`config.mk`:
```
export PLATFORM = asap7
export DESIGN_NAME = lsu_mem_ctrl
export DESIGN_NICKNAME = d
export VERILOG_FILES = /design/src/rtl/lsu_mem_ctrl.sv
export SDC_FILE = /design/constraint.sdc
export NUM_CORES = 1
export LEC_CHECK = 0
export BUFFER_PORTS_ARGS = -buffer_cell BUFx2_ASAP7_75t_R
export CAP_MARGIN = 15
export CORE_MARGIN = 2.5
export CORE_UTILIZATION = 46
export CORNER = BC
export DETAILED_ROUTE_END_ITERATION = 16
export GPL_TIMING_DRIVEN = 0
export PLACE_DENSITY = 0.69
export SLEW_MARGIN = 5
export SYNTH_ARGS = -nofsm -noshare
export SYNTH_HDL_FRONTEND = slang
export SYNTH_SLANG_ARGS = --single-unit
```
`constraint.sdc`:
```
# times in ps, capacitances in fF
create_clock -name clk_i -period 380 [get_ports clk_i]
set_input_delay 38 -clock clk_i [delete_from_list [all_inputs] [get_ports clk_i]]
set_output_delay 38 -clock clk_i [all_outputs]
set_load 0.5 [all_outputs]
```
`src/rtl/lsu_mem_ctrl.sv`:
```
// Load/store initiator: turns byte-addressed requests into one or two masked
// word beats and returns a single extended response per request.
module lsu_mem_ctrl #(
  parameter int DW    = 32,
  parameter int ADDRW = 8
) (
  input  logic             clk_i,
  input  logic             rst_i,
  input  logic             req_valid_i,
  output logic             req_ready_o,
  input  logic             req_we_i,
  input  logic [1:0]       req_size_i,
  input  logic             req_unsigned_i,
  input  logic [ADDRW+1:0] req_addr_i,
  input  logic [DW-1:0]    req_wdata_i,
  output logic             resp_valid_o,
  output logic [DW-1:0]    resp_rdata_o,
  output logic             resp_split_o,
  output logic             mem_cs_o,
  output logic             mem_we_o,
  output logic [3:0]       mem_mask_o,
  output logic [ADDRW-1:0] mem_addr_o,
  output logic [DW-1:0]    mem_wdata_o,
  input  logic [DW-1:0]    mem_rdata_i
);

  typedef enum logic [1:0] {
    IDLE,
    BEAT0,
    BEAT1,
    RESP
  } state_t;

  state_t      state_q;
  logic        we_q;
  logic [1:0]  size_q;
  logic        unsigned_q;
  logic [1:0]  off_q;
  logic [3:0]  en_hi_q;
  logic [31:0] wdata_hi_q;
  logic [31:0] cap0_q;

  logic [3:0]  lane_base;
  logic [7:0]  en8;
  logic [31:0] wdata_masked;
  logic [63:0] wdata_shifted;

  // Lane enables and lane-aligned store data for the incoming request; the
  // upper halves belong to the second beat when the access straddles a word.
  always_comb begin
    lane_base    = 4'b1111;
    wdata_masked = req_wdata_i;
    case (req_size_i)
      2'b00: begin
        lane_base    = 4'b0001;
        wdata_masked = {24'b0, req_wdata_i[7:0]};
      end
      2'b01: begin
        lane_base    = 4'b0011;
        wdata_masked = {16'b0, req_wdata_i[15:0]};
      end
      default: begin
        lane_base    = 4'b1111;
        wdata_masked = req_wdata_i;
      end
    endcase
    en8 = {4'b0000, lane_base} << req_addr_i[1:0];
    case (req_addr_i[1:0])
      2'd0:    wdata_shifted = {32'b0, wdata_masked};
      2'd1:    wdata_shifted = {24'b0, wdata_masked, 8'b0};
      2'd2:    wdata_shifted = {16'b0, wdata_masked, 16'b0};
      default: wdata_shifted = {8'b0, wdata_masked, 24'b0};
    endcase
  end

  // Realign the captured words to the byte offset, then trim and extend.
  // The top byte of the second word can never be part of a 4-byte access.
  function automatic logic [31:0] assemble(input logic [23:0] hi,
                                           input logic [31:0] lo,
                                           input logic [1:0]  off,
                                           input logic [1:0]  size,
                                           input logic        uns);
    logic [31:0] raw;
    case (off)
      2'd0:    raw = lo;
      2'd1:    raw = {hi[7:0], lo[31:8]};
      2'd2:    raw = {hi[15:0], lo[31:16]};
      default: raw = {hi[23:0], lo[31:24]};
    endcase
    case (size)
      2'b00:   assemble = {{24{~uns & raw[7]}}, raw[7:0]};
      2'b01:   assemble = {{16{~uns & raw[15]}}, raw[15:0]};
      default: assemble = raw;
    endcase
  endfunction

  always_ff @(posedge clk_i) begin
    if (rst_i) begin
      state_q      <= IDLE;
      we_q         <= 1'b0;
      size_q       <= 2'b00;
      unsigned_q   <= 1'b0;
      off_q        <= 2'b00;
      en_hi_q      <= 4'b0000;
      wdata_hi_q   <= 32'b0;
      cap0_q       <= 32'b0;
      req_ready_o  <= 1'b1;
      resp_valid_o <= 1'b0;
      resp_rdata_o <= '0;
      resp_split_o <= 1'b0;
      mem_cs_o     <= 1'b0;
      mem_we_o     <= 1'b0;
      mem_mask_o   <= 4'b0000;
      mem_addr_o   <= '0;
      mem_wdata_o  <= '0;
    end else begin
      case (state_q)
        IDLE: begin
          if (req_valid_i) begin
            we_q        <= req_we_i;
            size_q      <= req_size_i;
            unsigned_q  <= req_unsigned_i;
            off_q       <= req_addr_i[1:0];
            en_hi_q     <= en8[7:4];
            wdata_hi_q  <= wdata_shifted[63:32];
            req_ready_o <= 1'b0;
            mem_cs_o    <= 1'b1;
            mem_we_o    <= req_we_i;
            mem_mask_o  <= en8[3:0];
            mem_addr_o  <= req_addr_i[ADDRW+1:2];
            mem_wdata_o <= wdata_shifted[31:0];
            state_q     <= BEAT0;
          end
        end
        BEAT0: begin
          cap0_q <= mem_rdata_i;
          if (en_hi_q != 4'b0000) begin
            mem_addr_o  <= mem_addr_o + ADDRW'(1);
            mem_mask_o  <= en_hi_q;
            mem_wdata_o <= wdata_hi_q;
            state_q     <= BEAT1;
          end else begin
            mem_cs_o     <= 1'b0;
            mem_we_o     <= 1'b0;
            mem_mask_o   <= 4'b0000;
            mem_addr_o   <= '0;
            mem_wdata_o  <= '0;
            resp_valid_o <= 1'b1;
            resp_split_o <= 1'b0;
            resp_rdata_o <= we_q ? 32'b0
                                 : assemble(24'b0, mem_rdata_i, off_q, size_q, unsigned_q);
            state_q      <= RESP;
          end
        end
        BEAT1: begin
          mem_cs_o     <= 1'b0;
          mem_we_o     <= 1'b0;
          mem_mask_o   <= 4'b0000;
          mem_addr_o   <= '0;
          mem_wdata_o  <= '0;
          resp_valid_o <= 1'b1;
          resp_split_o <= 1'b1;
          resp_rdata_o <= we_q ? 32'b0
                               : assemble(mem_rdata_i[23:0], cap0_q, off_q, size_q, unsigned_q);
          state_q      <= RESP;
        end
        RESP: begin
          resp_valid_o <= 1'b0;
          resp_split_o <= 1'b0;
          resp_rdata_o <= '0;
          req_ready_o  <= 1'b1;
          state_q      <= IDLE;
        end
        default: begin
          state_q     <= IDLE;
          req_ready_o <= 1'b1;
        end
      endcase
    end
  end

endmodule

```
Word-level counts from Yosys, hierarchy flattened:

Cells that the tools add are included.

* word-level logic and storage cells: 87
* bits in writable memories: 0
* bits in read-only memories: 0
* memories: 0
* register bits after elaboration: 157
* input bits: 81
* latch bits: 0

* shifts and indexed selects: 1
* equal/unequal tests: 11
* add/sub/neg operators: 1
* reductions and logical operators: 14
* div/mod/pow operators: 0
* order comparisons: 0
* muxes and demuxes: 38
* multiply operators: 0
* bitwise gates (word level): 5

Operator list (count)
* $pmux W32 S3: 4
* $mux W32: 10
* $pmux W32 S2: 3
* $pmux W56 S3: 1
* $pmux W8 S3: 1
* $mux W8: 2
* $pmux W1 S3: 4
* $pmux W4 S3: 1
* $eq A2 B1 Y1 const B: 5
* $logic_not A2 Y1: 5
* $add A8 B1 Y8 const B: 1
* $eq A2 B2 Y1 const B: 4
* $mux W4: 2
* $pmux W2 S4: 1
* $pmux W4 S2: 1
* $reduce_and A2 Y1: 4
* $shl A4 B2 Y8: 1
* $mux W1: 6
* $reduce_bool A3 Y1: 2
* $and A1 B1 Y1: 4
* $ne A2 B2 Y1 const B: 2
* $reduce_bool A4 Y1: 1
* $reduce_and A3 Y1: 1
* $mux W2: 1
* other kinds (3): 3

Depth between registers and ports, before layout:

Gate-level depths: netlist (run 1).

* word-level depth: 10
* depth in mapped cells: 8

Least setup slack after synthesis (run 1):

No wires, ideal clock.

* path kind: register to register
* start: reg off_q[0]
* end: reg resp_rdata_o[24]
* arrival: 203.7 ps
* buffers on the path: 2
* path slack: 166.3 ps
* library setup time: 10.0 ps
* cell stages (with the launch flop): 9
* cells stage by stage: DFFHQNx1 INVx1 AO211x2 OA211x2 BUFx6f AO21x2 BUFx6f AO21x1 AO222x2

* word-level cells in the longest chain between the ends: 10
* elaborated cells between the ends (all ways): 20
* those cells by class: eq/ne: 2; mux: 13; bitwise: 4; reduce/logical: 1

Ends and longest elaborated chain
* start: declaration: RTL line 38 `logic [1:0] off_q;`
* start signal: assignment: RTL line 123 `off_q <= req_addr_i[1:0];`
* $eq A2 B2 Y1, or another cell as far along: RTL line 84 `case (off)`
* $pmux W32 S3: RTL line 84
* $mux W32: RTL line 137 `if (en_hi_q != 4'b0000) begin`
* $mux W32: RTL line 117 `case (state_q)`
* $mux W32: RTL line 98 `if (rst_i) begin`
* $and A1 B1 Y1, on equally long branches: RTL line 92, 91
* $pmux W32 S2: RTL line 90 `case (size)`
* $mux W32: RTL line 150 `resp_rdata_o <= we_q ? 32'b0`
* $mux W32: RTL line 137
* $pmux W32 S3 (*): RTL line 117
* end signal: assignment: RTL line 150
* end signal: assignment: RTL line 163 `resp_rdata_o <= we_q ? 32'b0`
* end: declaration: RTL line 17 `output logic [DW-1:0] resp_rdata_o,`

Every way passes the cells marked *; elsewhere a longest branch is shown, timed or not. The select of a mux whose other input is x is not followed.
A chain may end at the register's enable or synchronous reset.

Final worst setup path (run 1):

* start: reg off_q[0]
* end: reg resp_rdata_o[5]

* word-level cells in the longest chain between the ends: 9
* elaborated cells between the ends (all ways): 16
* those cells by class: eq/ne: 2; mux: 13; reduce/logical: 1

Ends and longest elaborated chain (RTL line)
* $eq A2 B2 Y1, or another cell as far along: 84
* $pmux W32 S3: 84
* $mux W32: 137
* $mux W32: 117
* $mux W32: 98
* $pmux W32 S2: 90
* $mux W32: 150
* $mux W32: 137
* $pmux W32 S3 (*): 117

Marks and branches as above.

==> reports/results.ini, run 1 <==
[synthesis]
yosysTopAreaCell = DFFHQNx1
synthDistinctLibCells = 30
synth_top_cell_area_share_pct = 33.8
synth_area_per_cell_um2 = 0.120
syn_inst = 1064
ys_seq_area_share_pct = 33.8
synth_fp_nets = 1145
synth_seq_cells = 148
synth.cell_area_um2 = 128
ys_warn_count = 1
synth_top_cells_by_area = DFFHQNx1, OA211x2, AO21x1, AND2x2, BUFx2

[power]
power_density_mw_per_mm2 = 15800
power_leakage_nw = 96.0
irDropWorstVdd_v = 0.00579
p_total_w = 0.00242

[placed_design]
placed_area_um2 = 143
io_buffers = 160
place.detailed.hpwl_um = 3240
place_congestion = 0.623

[cts]
cts_tree = done
clkTransAtPathRegs_ps = 15
root_buffer = BUFx4
cts_num_sinks = 148
cts-buffers-inserted = 17
clockBufferDepth = 2
cts_resized = 0
postCtsSetupBuffers = 0
cts_hold_buf = 42
clkLatencyLatePin_ps = 64
htree_levels = 4

[drt]
detail-route-antenna-nets = 0
routed_wl_um = 4060
wl_per_cell_um = 2.85
dr.pass1.iters = 4
drt_iter0_markers = 435
drc = 0
via_per_inst = 8.14
via_count = 11600

[worst_setup_path]
cp.arrival_ps = 289
setup.worst_path.end = resp_rdata_o[5]
critical_path_class = register to register
cp-start-kind = register
rr_worst_depth = 8
r2r_slack_ps = 150
crit_path_end_kind = register
crit_required_ps = 439
crit_path_start = off_q[0]
r2r_end = resp_rdata_o[5]
r2r_start = off_q[0]
cp_max_fo = 10

[timing]
period_minus_slack_ps = 230
tightestPinTransition_ps = 51.2
fmax_mhz = 4350
slew_headroom_pct = 84.0
drv_slew = 0
period_share_pct = 60.6
finalHoldViolCount = 0
setup_violations = 0
rsz0062_at_grt = no
clock_skew_ps = 3.83
fin_setup_tns_ps = 0

[final_layout]
post-route-util_pct = 56.8
area_growth_pct = 19.5
nets = 1369
antennaDiodeCount = 0
final_area_um2 = 153
drive_above_1_share_pct = 47.0
most-common-layout-cells = BUFx2, DFFHQNx1, AO21x1
final_common_cell = BUFx2

[min_path]
hold_path.class = primary input to register

[global_route]
globalRoute.totalOverflow = 0
grt_pass1_vias = 10000
grt_max_degree = 17
grt_util_all_layers_pct = 9.95
grt_pass1_wl_um = 5930

[die]
dieArea_um2 = 469
coreArea_um2 = 269
boundaryPins = 162
initial_core_util_pct = 47.5
num_rows = 60
die-height_um = 21.7
die_x_um = 21.7

[run]
drv_cap = 0

[outcome]
status = finished, final reports clean

metal layers:
metal	track usage (%)	up-vias	routed length [um]
M3	18.0	1028	1750
M4	4.86	151	653
M6	0	0	0
M7	0	-	0
M2	22.8	6120	1470
M5	3.16	0	180
M1	-	4272	-
cells in the mapped netlist, drive strengths merged:
| library cell | count |
|---|---|
| DFFHQN | 148 |
| AO21 | 140 |
| INV | 137 |
| OA211 | 111 |
| BUF | 97 |
| AND2 | 88 |
| NAND2 | 61 |
| AO221 | 43 |
| AO22 | 37 |
| AO32 | 37 |
| OA21 | 36 |
| AND3 | 32 |
| OR2 | 23 |
| NOR2 | 19 |
| AO222 | 13 |
| OAI21 | 9 |
| AND4 | 8 |
| OR3 | 8 |
| AOI21 | 5 |
| AOI211 | 3 |
| AO211 | 2 |
| OR4 | 2 |
| XNOR2 | 2 |
| AOI22 | 1 |
| NOR3 | 1 |
| OA33 | 1 |
worst max-delay path: stages, from the launching register on:
cell and delay (ps):
DFFHQNx1 46, BUFx2 27, BUFx2 27, BUFx2 28, NAND2x1 10, OA211x2 27
AO21x1 16, AO32x1 24, OA21x2 18
state kept, by name, summed over array words and instances, names as in the netlist, 3 cells and up:
register,flops
cap0_q,32
mem_wdata_o,32
resp_rdata_o,32
wdata_hi_q,24
mem_addr_o,8
mem_mask_o,4
en_hi_q,3
power breakdown:
group | internal, W | switching [W]
Clock | 0.000416 | 0.000269
Combinational | 0.000466 | 0.000464
Sequential | 0.000753 | 0.0000480
per-stage QoR:
step,hold WS (ps),cells,setup slack [ps]
after floorplan,39.0,1064,166
after global placement,40.4,1344,150
after detailed placement,40.5,1344,149
after CTS,0.165,1418,151
after global routing,0.0464,1421,143
final,1.85,1421,150
kinds of logic after synthesis:
family | after synthesis | synth area share (%)
xor gates and xnor gates | 2 | 0.251
buffers and inverters | 234 | 10.4
and+or+nand+nor | 242 | 16.8
AOI/OAI and AO/OA | 438 | 38.8
DFF | 148 | 33.8
layout make-up:
cell class                 count  area (um^2)
fill                        1524          116
clock buffer                  23         5.31
multi-input combinational    682         71.2
timing repair buffer         205         14.9
buffer                        97         7.29
sequential                   148         43.2
inverter                     137         6.01
clock inverter                 9         1.11
tap                          120         3.50
worst min-delay path by stage:
stage / startpoint / end / slack (ps) / depth (start not counted)
4_1_cts: req_wdata_i[26] / wdata_hi_q[18] / 0.2 / 3
2_1_floorplan: mem_mask_o[2] / mem_mask_o[2] / 39 / 1
3_3_place_gp: resp_rdata_o[6] / resp_rdata_o[6] / 40 / 1
5_1_grt: req_wdata_i[24] / wdata_hi_q[16] / 0.05 / 3
6_report: req_wdata_i[24] / wdata_hi_q[16] / 2 / 3
3_5_place_dp: mem_mask_o[2] / mem_mask_o[2] / 41 / 1
No activity file was read; power rests on OpenSTA's default activity.
==> inputs of run 2 (changes only) <==
--- a/config.mk
+++ b/config.mk
@@ -5,6 +5,7 @@
 export SDC_FILE = /design/constraint.sdc
 export NUM_CORES = 1
 export LEC_CHECK = 0
+export ABC_AREA = 1
 export BUFFER_PORTS_ARGS = -buffer_cell BUFx2_ASAP7_75t_R
 export CAP_MARGIN = 15
 export CORE_MARGIN = 2.5
@@ -12,7 +13,7 @@
 export CORNER = BC
 export DETAILED_ROUTE_END_ITERATION = 16
 export GPL_TIMING_DRIVEN = 0
-export PLACE_DENSITY = 0.69
+export PLACE_DENSITY = 0.7
 export SLEW_MARGIN = 5
 export SYNTH_ARGS = -nofsm -noshare
 export SYNTH_HDL_FRONTEND = slang
==> constraint.sdc (replaced) <==
# times in ps, capacitances in fF
create_clock -name clk_i -period 200 [get_ports clk_i]
set_input_delay 20 -clock clk_i [delete_from_list [all_inputs] [get_ports clk_i]]
set_output_delay 20 -clock clk_i [all_outputs]
set_load 0.5 [all_outputs]
==> run 2 against run 1 <==
Effect of this change: via count is 15% higher; cell count is 18% higher; global-route usage is 1.0 points higher; power is 92% higher; wire length is 19% higher; register-to-register slack worse by 150 ps; sequential power is 87% higher; largest cell class unchanged; sequential cell count stayed put; die area is 10% higher; critical path type unchanged.
==> reports/results.ini, run 2 <==
[worst_setup_path]
crit_path_start = state_q[1]  ; was off_q[0]
crit_required_ps = 256  ; was 439 ps
critical_path_class = register to register  ; unchanged
crit_path_end_kind = register  ; unchanged
slowest_stage = DFFHQNx2  ; was DFFHQNx1
cp_max_fo = 10  ; unchanged
rr_worst_depth = 9  ; was 8
r2r_slack_ps = 4  ; was 150 ps
cp-start-kind = register  ; unchanged
critPathMaxStageDelay_ps = 47  ; was 46 ps
r2r_start = state_q[1]  ; was off_q[0]
path_cells = BUFx6f > NAND2x2 > NAND2x2 > INVx2 > BUFx3 > BUFx2 > OAI21x1 > BUFx2 > AOI21x1  ; was BUFx2 > BUFx2 > BUFx2 > NAND2x1 > OA211x2 > AO21x1 > AO32x1 > OA21x2
cp.arrival_ps = 251  ; was 289 ps

[drt]
dr.pass1.iters = 6  ; was 4
drt_iter0_markers = 305  ; was 435
via_count = 13300  ; was 11600
detail-route-antenna-nets = 0  ; unchanged
routed_wl_um = 4820  ; was 4060 um
via_per_inst = 7.93  ; was 8.14
drc = 0  ; unchanged
wl_per_cell_um = 2.88  ; was 2.85 um

[die]
boundaryPins = 162  ; unchanged
num_rows = 65  ; was 60
initial_core_util_pct = 46.7  ; was 47.5%
dieArea_um2 = 518  ; was 469 um^2
die_x_um = 22.8  ; was 21.7 um
coreArea_um2 = 311  ; was 269 um^2
die-height_um = 22.8  ; was 21.7 um

[timing]
period_share_pct = 97.9  ; was 60.6%
slew_headroom_pct = 72.8  ; was 84.0%
timing.final.ws_setup_ps = 4.18  ; was 150 ps
rsz0062_at_grt = yes  ; was no
fmax_mhz = 5110  ; was 4350 MHz
setup_violations = 0  ; unchanged
drv_slew = 0  ; unchanged
period_minus_slack_ps = 196  ; was 230 ps
tightestPinTransition_ps = 87.1  ; was 51.2 ps
clock_skew_ps = 4.28  ; was 3.83 ps
finalHoldViolCount = 0  ; unchanged

[final_layout]
final_area_um2 = 180  ; was 153 um^2
most-common-layout-cells = BUFx2, DFFHQNx1, INVx1  ; was BUFx2, DFFHQNx1, AO21x1
drive_above_1_share_pct = 41.8  ; was 47.0%
fillers = 1733  ; was 1524
fin_cells = 1672  ; was 1421
final_common_cell = BUFx2  ; unchanged
antennaDiodeCount = 0  ; unchanged
area_growth_pct = 24.0  ; was 19.5%
reg_top3 = cap0_q: 32 flops, mem_wdata_o: 32 flops, resp_rdata_o: 32 flops  ; unchanged
post-route-util_pct = 57.9  ; was 56.8%
multiInputGateArea_um2 = 86.3  ; was 71.2 um^2
nets = 1611  ; was 1369
seqCellArea_um2 = 43.2  ; about the same

[synthesis]
async_flop_share_pct = 0  ; unchanged
synthDistinctLibCells = 36  ; was 30
yosysTopAreaCell = DFFHQNx1  ; unchanged
syn_inst = 1197  ; was 1064
synth_area_per_cell_um2 = 0.121  ; was 0.120 um^2
synth_seq_cells = 148  ; unchanged
synth_most_common_cell = INVx1  ; was DFFHQNx1
ys_seq_area_share_pct = 29.7  ; was 33.8%
synth_fp_nets = 1278  ; was 1145
synth_flop_cell = DFFHQNx1  ; unchanged
synth_top_cell_area_share_pct = 29.7  ; was 33.8%
synthTopCellsByCount = INVx1, DFFHQNx1, OA21x2  ; was DFFHQNx1, AO21x1, INVx1
synth_top_cells_by_area = DFFHQNx1, AOI21x1, OA21x2, AO21x1, NAND2x1  ; was DFFHQNx1, OA211x2, AO21x1, AND2x2, BUFx2
ys_warn_count = 1  ; unchanged
synth.cell_area_um2 = 145  ; was 128 um^2

[min_path]
hold_path.class = primary input to register  ; unchanged
worstHoldStart = req_wdata_i[9]  ; was req_wdata_i[24]
whs_path_depth = 5  ; was 3

[outcome]
status = finished, final reports clean  ; unchanged

[placed_design]
dp_cells = 1480  ; was 1344
placed_area_um2 = 160  ; was 143 um^2
dp_worst_setup_slack_ps = -39.8  ; was 149 ps
place_congestion = 0.605  ; was 0.623
place.detailed.hpwl_um = 3580  ; was 3240 um
io_buffers = 153  ; was 160

[power]
swShare_pct = 35.3  ; was 32.3%
power_leakage_nw = 111  ; was 96.0 nW
p_comb_share_pct = 39.8  ; was 38.5%
p_total_w = 0.00463  ; was 0.00242 W
p_int_w = 0.00299  ; was 0.00163 W
p_sw_w = 0.00164  ; was 0.000781 W
seqPwrFrac_pct = 32.4  ; was 33.2%
irDropWorstVdd_v = 0.0101  ; was 0.00579 V
power_density_mw_per_mm2 = 25700  ; was 15800 mW/mm^2
clockPowerShare_pct = 27.9  ; was 28.4%

[cts]
cts-buffers-inserted = 17  ; unchanged
clockBufferDepth = 2  ; unchanged
cts_num_sinks = 148  ; unchanged
root_buffer = BUFx4  ; unchanged
clkLatencyLatePin_ps = 66  ; was 64 ps
htree_levels = 4  ; unchanged
clkTransAtPathRegs_ps = 13  ; was 15 ps
cts_tree = done  ; unchanged

[global_route]
grt_util_all_layers_pct = 11.0  ; was 9.95%
globalRoute.totalOverflow = 0  ; unchanged
grt_pass1_vias = 11900  ; was 10000
grt_max_degree = 17  ; unchanged
grt_pass1_wl_um = 6960  ; was 5930 um

[run]
drv_cap = 0  ; unchanged

run 2: cell types whose count changed in the layout (fill, tap and decap cells not counted), sizes merged, moves of 27 or more:
cell,change
AND2,-61
AND3,+27
AO21,-39
AO221,-36
AOI21,+107
AOI22,+50
BUF,+121
NAND2,+31
NOR2,+30
OA21,+89
OA211,-98
OAI21,+43
run 2: worst paths after layout:
| kind | endpoint |
|---|---|
| max reg2reg | mem_wdata_o[16] |
| min | mem_wdata_o[9] |
| max | mem_wdata_o[16] |
| min reg2reg | mem_wdata_o[4] |
run 2: power by group through the flow:
stage / Sequential [W] / Combinational, W / Clock (W)
2_1_floorplan: 0.00152 / 0.00131 / 0
5_1_grt: 0.00151 / 0.00191 / 0.00132
4_1_cts: 0.00150 / 0.00180 / 0.00129
3_5_place_dp: 0.00153 / 0.00168 / 0
3_3_place_gp: 0.00153 / 0.00167 / 0
6_report: 0.00150 / 0.00184 / 0.00129
run 2: cells by family after synthesis:
| logic type | share of synthesized area (%) |
|---|---|
| flops | 29.7 |
| compound gates | 41.9 |
| simple gates | 17.0 |
| xor+xnor | 0.110 |
| buf+inv | 11.4 |
run 2: through the flow:
stage	hold WS (ps)	setup TNS, ps
global placement	37.0	-1323
detailed placement	37.1	-1454
finish	1.48	0
CTS	0.0167	-10.5
floorplan	22.5	-146
global route	0.405	-0.305
run 2: metal layers:
layer | track usage (%) | wire [um] | vias up
M7 | 0 | 0 | -
M6 | 0 | 0 | 0
M5 | 2.68 | 191 | 2
M4 | 4.00 | 630 | 174
M3 | 24.0 | 2450 | 1121
M2 | 22.1 | 1550 | 7146
M1 | - | - | 4812
run 2: critical path, delay by kind of cell, from the launching register on:
family / cells / cell delay (ps)
buf+inv: 5 / 91
flops: 1 / 47
simple gates: 2 / 23
compound gates: 2 / 21
run 2: what timing repair did:
action | 4_1_cts | 5_1_grt
hold buffers | 134 | 2
cloned | 1 | 1
pin swaps | 6 | 5
setup endpoints to repair | 70 | 75
gates resized for setup | 24 | 27
hold endpoints to repair | 117 | 2
setup buffers | 15 | 9
run 2: layout make-up:
cell class	count	area share, %
tap	130	2.11
clock inverter	6	0.324
sequential	148	24.0
timing repair buffer	315	13.1
clock buffer	25	3.03
inverter	153	3.86
buffer	106	5.72
multi-input combinational	789	47.9
==> inputs of run 3 (changes only) <==
--- a/config.mk
+++ b/config.mk
@@ -13,7 +13,7 @@
 export CORNER = BC
 export DETAILED_ROUTE_END_ITERATION = 16
 export GPL_TIMING_DRIVEN = 0
-export PLACE_DENSITY = 0.7
+export PLACE_DENSITY = 0.76
 export SLEW_MARGIN = 5
 export SYNTH_ARGS = -nofsm -noshare
 export SYNTH_HDL_FRONTEND = slang
==> run 3 against run 2 <==
Effect of this change: power fell by 1.9%; critical path depth fell by 2; die area did not move; worst setup slack improved by 0.53 ps; clock skew rose by 0.29 ps; non-clock buffer count fell by 9; wire length fell by 1.8%; clock power fell by 6%; sequential cell count did not move; first-iteration DRC count rose by 31%; critical path type unchanged; largest power group unchanged.
==> reports/results.ini, run 3 (synthesized netlist as in run 2, its figures left out) <==
[outcome]
status = finished, final reports clean  ; unchanged

[worst_setup_path]
cp_max_fo = 10  ; unchanged
r2r_end = resp_rdata_o[3]  ; was mem_wdata_o[16]
cp.arrival_ps = 251  ; about the same
critical_path_class = register to register  ; unchanged
crit_required_ps = 255  ; was 256 ps
critPathMaxStageDelay_ps = 52  ; was 47 ps
crit_path_end_kind = register  ; unchanged
slowest_stage = DFFHQNx2  ; unchanged
r2r_start = state_q[1]  ; unchanged
r2r_slack_ps = 5  ; was 4 ps
path_cells = BUFx6f > NAND2x2 > INVx2 > BUFx2 > OA21x2 > NOR2x1 > AOI21x1  ; was BUFx6f > NAND2x2 > NAND2x2 > INVx2 > BUFx3 > BUFx2 > OAI21x1 > BUFx2 > AOI21x1
cp-start-kind = register  ; unchanged
rr_worst_depth = 7  ; was 9

[cts]
clkTransAtPathRegs_ps = 13  ; about the same
cts_num_sinks = 148  ; unchanged
clockBufferDepth = 2  ; unchanged
cts_tree = done  ; unchanged
clkLatencyLatePin_ps = 65  ; was 66 ps
cts-buffers-inserted = 17  ; unchanged
htree_levels = 4  ; unchanged
root_buffer = BUFx4  ; unchanged

[min_path]
whs_path_depth = 4  ; was 5
min_to = cap0_q[28]  ; was mem_wdata_o[9]
hold_path.class = primary input to register  ; unchanged
worstHoldStart = mem_rdata_i[28]  ; was req_wdata_i[9]

[drt]
m2Wirelength_um = 1470  ; was 1550 um
drt_iter0_markers = 401  ; was 305
detail-route-antenna-nets = 0  ; unchanged
drc = 0  ; unchanged
wl_m3_um = 2350  ; was 2450 um
dr_wl_m4_um = 681  ; was 630 um
via_count = 13300  ; about the same
via_per_inst = 8.02  ; was 7.93
wl_per_cell_um = 2.84  ; was 2.88 um
routed_wl_um = 4730  ; was 4820 um
dr.pass1.iters = 4  ; was 6

[final_layout]
antennaDiodeCount = 0  ; unchanged
fin_cells = 1664  ; was 1672
seqCellArea_um2 = 43.2  ; about the same
multiInputGateArea_um2 = 86.6  ; was 86.3 um^2
final_common_cell = BUFx2  ; unchanged
nets = 1602  ; was 1611
drive_above_1_share_pct = 42.1  ; was 41.8%
area_growth_pct = 23.7  ; was 24.0%
fillers = 1677  ; was 1733
post-route-util_pct = 57.8  ; was 57.9%
reg_top3 = cap0_q: 32 flops, mem_wdata_o: 32 flops, resp_rdata_o: 32 flops  ; unchanged
most-common-layout-cells = BUFx2, DFFHQNx1, INVx1  ; unchanged

[die]
initial_core_util_pct = 46.7  ; unchanged
die-height_um = 22.8  ; unchanged
num_rows = 65  ; unchanged
dieArea_um2 = 518  ; unchanged
boundaryPins = 162  ; unchanged
coreArea_um2 = 311  ; unchanged
die_x_um = 22.8  ; unchanged

[power]
irDropWorstVdd_v = 0.00825  ; was 0.0101 V
swShare_pct = 35.9  ; was 35.3%
p_sw_w = 0.00163  ; was 0.00164 W
p_comb_share_pct = 40.4  ; was 39.8%
p_int_w = 0.00291  ; was 0.00299 W
power_leakage_nw = 111  ; about the same
seqPwrFrac_pct = 33.1  ; was 32.4%
power_density_mw_per_mm2 = 25300  ; was 25700 mW/mm^2
clockPowerShare_pct = 26.5  ; was 27.9%

[timing]
clock_skew_ps = 4.57  ; was 4.28 ps
fmax_mhz = 5120  ; was 5110 MHz
period_minus_slack_ps = 195  ; was 196 ps
period_share_pct = 97.6  ; was 97.9%
fin_setup_tns_ps = 0  ; unchanged
setup_violations = 0  ; unchanged
tightestPinTransition_ps = 85.1  ; was 87.1 ps
finalHoldViolCount = 0  ; unchanged
drv_slew = 0  ; unchanged
slew_headroom_pct = 73.4  ; was 72.8%

[placed_design]
place_congestion = 0.611  ; was 0.605
dp_cells = 1480  ; unchanged
io_buffers = 153  ; unchanged
place.detailed.hpwl_um = 3540  ; was 3580 um

[global_route]
globalRoute.totalOverflow = 0  ; unchanged
grt_pass1_wl_um = 6910  ; was 6960 um
grt_max_degree = 17  ; unchanged
grt_util_all_layers_pct = 10.8  ; was 11.0%
grt_pass1_vias = 11900  ; about the same

[run]
drv_cap = 0  ; unchanged

==> run 3: cell count changes in the layout (fill, tap and decap cells not counted), sizes merged <==
| cell | change |
|---|---|
| BUF | -9 |
| INV | +1 |
==> run 3: timing repair <==
| item | 4_1_cts | 5_1_grt |
|---|---|---|
| resized for setup | 34 | 31 |
| pin swaps | 6 | 10 |
| setup buffers | 10 | 13 |
| setup endpoints to repair | 77 | 86 |
| hold endpoints to repair | 117 | 4 |
| cloned | 0 | 2 |
| hold buffers | 124 | 4 |
==> run 3: layout make-up <==
cell class	count	area share (%)
Inverter	153	3.90
Buffer	106	5.78
Sequential cell	148	24.0
Clock inverter	7	0.382
Tap cell	130	2.11
Multi-Input combinational cell	789	48.2
Clock buffer	25	2.74
Timing Repair Buffer	306	12.8
==> run 3: through the flow <==
stage / setup slack, ps / power, W / hold WS, ps / cell area [um^2]
finish: 4.71 / 0.00454 / 1.43 / 180
global placement: -37.7 / 0.00320 / 37.9 / 160
CTS: -3.79 / 0.00448 / 0.0401 / 177
detailed placement: -40.8 / 0.00321 / 38.2 / 160
floorplan: -14.3 / 0.00283 / 22.5 / 145
global route: -0.626 / 0.00465 / 0.0959 / 180
==> run 3: power groups by stage <==
stage | combinational (W) | clock [W] | sequential (W)
5_1_grt | 0.00190 | 0.00124 | 0.00151
4_1_cts | 0.00178 | 0.00120 | 0.00150
3_3_place_gp | 0.00166 | 0 | 0.00153
2_1_floorplan | 0.00131 | 0 | 0.00152
3_5_place_dp | 0.00167 | 0 | 0.00154
6_report | 0.00183 | 0.00121 | 0.00150
==> run 3: critical path: cells and delay by family, from the launching register on <==
kind | cells | cell delay [ps]
buffers and inverters | 3 | 72
flip-flops | 1 | 52
AND/OR/NAND/NOR | 2 | 21
AO/OA/AOI/OAI | 2 | 31
==> run 3: how the worst max path moves through the flow <==
stage / start / to / depth (start not counted)
floorplan: off_q[1] / resp_rdata_o[21] / 9
detailed placement: off_q[1] / resp_rdata_o[27] / 9
global placement: off_q[1] / resp_rdata_o[27] / 9
finish: state_q[1] / resp_rdata_o[3] / 7
CTS: state_q[1] / wdata_hi_q[10] / 7
global route: off_q[0] / resp_rdata_o[27] / 9
==> run 3: metal layers <==
layer | global-route usage [%] | part of all wire (%) | up-vias
M3 | 23.1 | 50 | 1268
M5 | 3.14 | 4.8 | 2
M2 | 21.7 | 31 | 7066
M7 | 0 | 0 | -
M1 | - | - | 4794
M4 | 4.14 | 14 | 210
M6 | 0 | 0.11 | 0
